## config.mk

```make
export PLATFORM = asap7
export DESIGN_NAME = pixel_writeback
export DESIGN_NICKNAME = d
export VERILOG_FILES = /design/src/rtl/pixel_writeback.sv
export SDC_FILE = /design/constraint.sdc
export NUM_CORES = 1
export LEC_CHECK = 0
export BUFFER_PORTS_ARGS = -buffer_cell BUFx2_ASAP7_75t_R
export CORE_UTILIZATION = 35
export CORNER = BC
export DETAILED_ROUTE_END_ITERATION = 16
export SYNTH_ARGS = -nofsm -noshare
export SYNTH_HDL_FRONTEND = slang
export SYNTH_SLANG_ARGS = --single-unit
```

## constraint.sdc

```tcl
# times in ps, capacitances in fF
create_clock -name gen_clk -period 316 [get_ports gen_clk]
set_input_delay 31.6 -clock gen_clk [delete_from_list [all_inputs] [get_ports gen_clk]]
set_output_delay 31.6 -clock gen_clk [all_outputs]
set_load 0.5 [all_outputs]
```

## src/rtl/pixel_writeback.sv

```systemverilog
// pixel_writeback
//   Write-side stage between the dehaze datapath and the result frame memory.
//   Accepted pixels are queued in a small skid FIFO and written to memory in
//   raster order (address 0 .. Image_width*Image_height-1), so the memory can
//   stall without losing data. A one-cycle `done` pulse marks the frame end.
//
//   Optional feature: define PIXEL_WB_CHECKSUM_EN to build a modulo-2^32 sum
//   of all written pixels on `checksum`; otherwise `checksum` is tied to 0.
//
// Ports
//   gen_clk    in   sole clock, rising edge
//   rst        in   synchronous active-high reset
//   start      in   one-cycle pulse, arms a new frame (IDLE only)
//   pix_valid  in   upstream pixel valid
//   pix_data   in   upstream pixel {R,G,B}
//   pix_ready  out  pixel accepted this cycle when pix_valid is high
//   mem_stall  in   memory cannot take a write this cycle
//   we         out  frame memory write enable
//   waddr      out  frame memory write address
//   wdata      out  frame memory write data
//   line_done  out  pulse with the last write of each row
//   busy       out  frame in progress (RUN, DRAIN, DONE)
//   done       out  pulse the cycle after the final write
//   checksum   out  frame checksum (0 unless PIXEL_WB_CHECKSUM_EN)
module pixel_writeback #(
    parameter int Image_width  = 712,
    parameter int Image_height = 712,
    parameter int FIFO_DEPTH   = 4,
    parameter int ADDR_W       = 19
) (
    input  logic              gen_clk,
    input  logic              rst,
    input  logic              start,
    input  logic              pix_valid,
    input  logic [23:0]       pix_data,
    output logic              pix_ready,
    input  logic              mem_stall,
    output logic              we,
    output logic [ADDR_W-1:0] waddr,
    output logic [23:0]       wdata,
    output logic              line_done,
    output logic              busy,
    output logic              done,
    output logic [31:0]       checksum
);

    localparam int PTR_W = (FIFO_DEPTH > 1) ? $clog2(FIFO_DEPTH) : 1;
    localparam int CNT_W = $clog2(FIFO_DEPTH + 1);
    localparam int COL_W = $clog2(Image_width + 1);

    // Frame counters carry one extra bit so the total itself is representable.
    localparam logic [ADDR_W:0]  TOTAL    = (ADDR_W+1)'(Image_width * Image_height);
    localparam logic [ADDR_W:0]  TOTAL_M1 = (ADDR_W+1)'(Image_width * Image_height - 1);
    localparam logic [COL_W-1:0] COL_LAST = COL_W'(Image_width - 1);
    localparam logic [CNT_W-1:0] CNT_FULL = CNT_W'(FIFO_DEPTH);

    typedef enum logic [1:0] {IDLE, RUN, DRAIN, DONE} state_t;

    state_t           state;
    logic [ADDR_W:0]  acc_cnt;
    logic [ADDR_W:0]  wr_cnt;
    logic [COL_W-1:0] col;
    logic [PTR_W-1:0] rd_ptr;
    logic [PTR_W-1:0] wr_ptr;
    logic [CNT_W-1:0] fifo_cnt;
    logic [23:0]      fifo_mem [FIFO_DEPTH];

    logic fifo_full;
    logic fifo_empty;
    logic push;
    logic pop;
    logic [23:0] head;

    assign fifo_full  = (fifo_cnt == CNT_FULL);
    assign fifo_empty = (fifo_cnt == '0);
    assign head       = fifo_mem[rd_ptr];

    // Readiness depends only on registered state: a pop in the same cycle does
    // not open a slot for the incoming pixel.
    assign pix_ready = (state == RUN) && !fifo_full && (acc_cnt < TOTAL);
    assign push      = pix_valid && pix_ready;
    assign pop       = ((state == RUN) || (state == DRAIN)) && !fifo_empty && !mem_stall;
    assign busy      = (state != IDLE);

    // FIFO storage holds data only; validity is tracked by the pointers.
    always_ff @(posedge gen_clk) begin
        if (push) begin
            fifo_mem[wr_ptr] <= pix_data;
        end
    end

    always_ff @(posedge gen_clk) begin
        if (rst) begin
            state     <= IDLE;
            acc_cnt   <= '0;
            wr_cnt    <= '0;
            col       <= '0;
            rd_ptr    <= '0;
            wr_ptr    <= '0;
            fifo_cnt  <= '0;
            we        <= 1'b0;
            waddr     <= '0;
            wdata     <= 24'h000000;
            line_done <= 1'b0;
            done      <= 1'b0;
        end else begin
            we        <= 1'b0;
            line_done <= 1'b0;
            done      <= 1'b0;

            case (state)
                IDLE: begin
                    if (start) begin
                        state    <= RUN;
                        acc_cnt  <= '0;
                        wr_cnt   <= '0;
                        col      <= '0;
                        rd_ptr   <= '0;
                        wr_ptr   <= '0;
                        fifo_cnt <= '0;
                        waddr    <= '0;
                    end
                end
                RUN: begin
                    if (push && (acc_cnt == TOTAL_M1)) begin
                        state <= DRAIN;
                    end
                end
                DRAIN: begin
                    // wr_cnt reaches the total on the edge that issued the
                    // final write, so `done` lands one cycle after that `we`.
                    if (wr_cnt == TOTAL) begin
                        state <= DONE;
                        done  <= 1'b1;
                    end
                end
                default: begin
                    state <= IDLE;
                end
            endcase

            // push/pop only happen in RUN/DRAIN, never alongside the IDLE clear
            if (push) begin
                wr_ptr  <= wr_ptr + 1'b1;
                acc_cnt <= acc_cnt + 1'b1;
            end

            if (pop) begin
                rd_ptr    <= rd_ptr + 1'b1;
                we        <= 1'b1;
                wdata     <= head;
                waddr     <= wr_cnt[ADDR_W-1:0];
                wr_cnt    <= wr_cnt + 1'b1;
                line_done <= (col == COL_LAST);
                col       <= (col == COL_LAST) ? '0 : col + 1'b1;
            end

            if (push && !pop) begin
                fifo_cnt <= fifo_cnt + 1'b1;
            end else if (pop && !push) begin
                fifo_cnt <= fifo_cnt - 1'b1;
            end
        end
    end

`ifdef PIXEL_WB_CHECKSUM_EN
    logic [31:0] csum;

    // Cleared on start, accumulates each write, and naturally holds after
    // the frame because no pops occur outside RUN/DRAIN.
    always_ff @(posedge gen_clk) begin
        if (rst) begin
            csum <= '0;
        end else if ((state == IDLE) && start) begin
            csum <= '0;
        end else if (pop) begin
            csum <= csum + {8'd0, head};
        end
    end

    assign checksum = csum;
`else
    assign checksum = 32'd0;
`endif

endmodule

```

[After elaboration in Yosys (flattened, before gate mapping)]
Memory sizes are Yosys's and may differ from the RTL's. A register that Yosys moved wholly into a read port is not among the register bits.
Cells that the tools add are included.
Storage, ports and cells
  register bits: 81
  bits in writable memories: 96
  output and inout bits: 80
  word-level logic and storage cells: 87
  memories: 1
Memory list
  fifo_mem: depth 4, width 24, rd ports 1, clocked after Yosys merged registers in 1, wr ports 1, line 66  | logic [23:0] fifo_mem [FIFO_DEPTH];
Operators by class
  add/subtract/negate cells: 7
  order comparisons: 1
  equality and inequality tests: 9
  multiplexer cells: 27
  bitwise gates (word level): 2
  reductions and logical operators: 29
Operator list (count)
  20-bit 2-to-1 mux: 4
  19-bit 2-to-1 mux: 3
  20-bit by 1-bit adder with 20-bit output, second input constant: 2
  20-bit by 19-bit equality test with 1-bit output, second input constant: 2
  10-bit 2-to-1 mux: 4
  20-bit by 19-bit < comparator with 1-bit output, second input constant: 1
  2-bit 2-to-1 mux: 7
  3-bit 2-to-1 mux: 4
  10-bit by 1-bit adder with 10-bit output, second input constant: 1
  10-bit equality test, second input constant: 1
  2-bit nonzero test: 5
  1-bit logical AND: 8
  2-bit case mux with 3 select lines: 1
  2-bit AND reduction: 3
  3-bit nonzero test: 2
  1-bit zero test: 5
  2-bit by 1-bit adder with 2-bit output, second input constant: 2
  1-bit 2-to-1 mux: 4
  2-bit by 1-bit inequality test with 1-bit output, second input constant: 2
  2-bit OR reduction: 2
  3-bit by 1-bit adder with 3-bit output, second input constant: 1
  3-bit equality test, second input constant: 1
  3-bit zero test: 1
  3-bit AND reduction: 1
  other kinds (7): 8

[Logic depth before layout (Yosys ltp)]
  depth after elaboration: 9
  gate-level depth with buffers: 9
  gate-level depth less buffers: 7

[Worst setup path after synthesis]
Ideal clock, no wire load.
  path kind: reg-to-reg
  from: register acc_cnt[16]
  to: register wr_ptr[1]
  setup time: 15.1 ps
  arrival: 218.1 ps
  slack: 82.9 ps
  stages on the path, launching flop included: 9
  period minus slack after synthesis: 233.1 ps
  path through: DFFHQNx1 > NOR3x1 > AND5x1 > AO211x2 > INVx4 > AND4x1 > BUFx3 > BUFx3 > OA21x2
Between the ends
  word-level cells in the longest chain between the ends: 5
  elaborated cells between the ends (all ways): 7
  those cells by class: order compare (1); mux (1); reduce/logical (5)
RTL lines
  start, declared: line 60  | logic [ADDR_W:0] acc_cnt;
  start signal, assigned: line 145  | acc_cnt <= acc_cnt + 1'b1;
  20-bit by 19-bit < comparator with 1-bit output *: line 80  | assign pix_ready = (state == RUN) && !fifo_full && (acc_cnt < TOTAL);
  1-bit logical AND *: line 80
  1-bit logical AND *: line 81  | assign push = pix_valid && pix_ready;
  2-bit nonzero test (no source line)
  2-bit AND reduction (no source line)
  end signal, assigned: line 144  | wr_ptr <= wr_ptr + 1'b1;
  end, declared: line 64  | logic [PTR_W-1:0] wr_ptr;
Mark *: on every way between the ends. The rest lies on a longest branch, timed or not.
A chain may end at the register's enable or synchronous reset.

[Worst setup path after layout]
  from: register acc_cnt[16]
  to: output port pix_ready
Between the ends
  word-level cells in the longest chain between the ends: 2
RTL lines
  20-bit by 19-bit < comparator with 1-bit output: line 80
  1-bit logical AND: line 80
  end, declared: line 36  | output logic pix_ready,
No other way between the ends.

==> impl_metrics.tcl <==
set metrics [dict create \
    drt-wirelength-per-cell_um 1.99 \
    synth-main-ff-cell "DFFHQNx1" \
    die_h_um 21.7 \
    fin_crit_ps 270 \
    fin_util_pct 39.6 \
    hold_viol 0 \
    cts_buffers 17 \
    setup_ws_ps 45.9 \
    hold_path.class "input port to register" \
    critical_path.max_fanout 18 \
    antennaDiodeCount 0 \
    skew_ps 4.90 \
    drtAntennaViolNets 0 \
    cts.sinks 200 \
    clk_pin_slew_worst_paths_ps 19 \
    setup-violations-final 0 \
    end_kind "output pin" \
    synth_cell_types 36 \
    cts_tree "done" \
    yosys_warnings 1 \
    die-area_um2 471 \
    gp_congestion 0.537 \
    drc 0 \
    chipWidth_um 21.7 \
    dpl_worst_slack_ps 48.5 \
    overflow 0 \
    netlist_instances 1069 \
    viasPerCell 6.95 \
    slew_violations 0 \
    synthTopCellsByArea "DFFHQNx1 (43%), AO21x1 (7.9%), NOR2x1 (7.5%)" \
    critPathKind "register to output pin" \
    tns_ps 0 \
    routed_wl_mm 2.60 \
    synth_area_leader_cell "DFFHQNx1" \
    worstPathArrival_ps 238 \
    leakage_uw 0.0905 \
    relSlewSlack_pct 48.4 \
    yosysSeqAreaShare_pct 42.9 \
    grt_max_degree 74 \
    cts_resized 0 \
    track_usage_pct 6.74 \
    crit_required_ps 284 \
    dp.cells 1229 \
    max_freq_mhz 3700 \
    grt_pass1_wl_mm 4.18 \
    cts.path.max_buffers 2 \
    outcome "complete, no violations" \
    fin_hold_ws_ps 3.49 \
    startpoint_type "register" \
    synth_seq_cells 200 \
    synth.most_common_cell "DFFHQNx1" \
    firstDrtPassIters 5 \
    clock_latency_ps 66 \
    rows 72 \
    htree_num_levels 4 \
    start_util_pct 35.6 \
    port_buffers 76 \
    area_growth_pct 11.4 \
    avgSynthCellArea_um2 0.127 \
    powerDensity_mw_per_mm2 15600 \
    rsz0062_at_grt "no" \
    synth_area_um2 136 \
    synthArstFlopShare_pct 0 \
    clockRootBuffer "BUFx4" \
    core-area_um2 382 \
    layoutNonFillerInstCount 1310 \
    drive_gt1_share_pct 26.4 \
    num_vias 9111 \
    tightest_slew_ps 165 \
    drt_iter0_drc 188 \
    io_pins 109 \
    post-route-period-util_pct 85.5 \
    grt_pass1_vias 8274 \
    synthTopCellsByCount "DFFHQNx1 (200), INVx1 (127), AO21x1 (122)" \
    nets 1182 \
    maxCapViolations 0 \
    place_hpwl_mm 1.63 \
    vdd_drop_max_uv 4750 \
    yosysTopAreaCellShare_pct 42.9 \
]
-- worst max-delay path: stages (launching register included) --
cell and delay, ps:
DFFHQNx1 54, NOR3x1 16, AND5x1 34, AO211x2 31
INVx4 16, BUFx2 18
-- through the flow --
stage / instance area, µm² / power, µW
after global placement: 141 / 1480
final: 151 / 2370
after CTS: 151 / 2380
after detailed placement: 141 / 1480
after global routing: 151 / 2430
after floorplan: 137 / 1460
-- routing by layer --
metal,up-vias,global-route usage [%],routed length [µm],share of wire (%)
M4,66,2.45,198,7.6
M3,403,12.8,1200,46
M7,-,0,0,0
M2,4915,16.4,1150,44
M6,0,0,0,0
M5,0,1.35,48,1.8
M1,3727,-,-,-
-- cell families (layout without fill, tap and decap cells) --
family	Yosys count	in the layout	synth area share, %
AOI/OAI and AO/OA	282	282	23.0
xor gates and xnor gates	6	6	0.719
buffers and inverters	233	299	10.1
DFF	200	200	42.9
other	1	32	0.0322
and+or+nand+nor	347	347	23.3
-- power breakdown --
group | switching (µW) | internal, µW | total (µW)
Clock | 398 | 505 | 902
Combinational | 133 | 184 | 317
Sequential | 59.5 | 1090 | 1150
Total | 590 | 1780 | 2370
-- layout by cell type, fill, tap and decap left out, drive strengths merged, types with 17 or more instances in the layout --
| cell | instances |
|---|---|
| AND2 | 39 |
| AND3 | 21 |
| AO21 | 122 |
| AOI21 | 23 |
| AOI211 | 28 |
| BUF | 163 |
| DFFHQN | 200 |
| INV | 131 |
| NAND2 | 46 |
| NOR2 | 117 |
| OA21 | 17 |
| OA211 | 60 |
| OR3 | 60 |
| OR4 | 20 |
| TIELO | 32 |
-- worst paths after layout --
| kind | start | end | slack, ps | cells after the start |
|---|---|---|---|---|
| min reg2reg | waddr[0] | waddr[0] | 36 | 1 |
| max | acc_cnt[16] | pix_ready | 46 | 5 |
| min | pix_data[11] | fifo_mem[3][11] | 3 | 4 |
| max reg2reg | state[0] | col[7] | 48 | 7 |
-- area by class of cell --
class                   instances  area, µm²
clock buffers                  24       5.34
clock inverters                 8       2.01
fillers                      1882        231
inverters                     128       5.64
multi-input cells             635       63.9
flip-flops and latches        200       58.3
well taps                     144       4.20
tie cells                      32       1.40
repair buffers                139       10.6
-- registers in the layout, indices dropped and copies added (netlist names) --
| signal | cells |
|---|---|
| rd_ptr | 2 |
| wr_cnt | 20 |
| waddr | 19 |
| wdata | 24 |
| fifo_cnt | 3 |
| acc_cnt | 19 |
| wr_ptr | 2 |
| state | 2 |
| col | 10 |
| line_done | 1 |
| fifo_mem | 96 |
| done | 1 |
| we | 1 |
-- timing repair --
action / 4_1_cts / 5_1_grt
hold buffers: 49 / 0
hold endpoints to repair: 97 / 0
setup buffers: 0 / 0
Power figures use the tool's default switching activity.
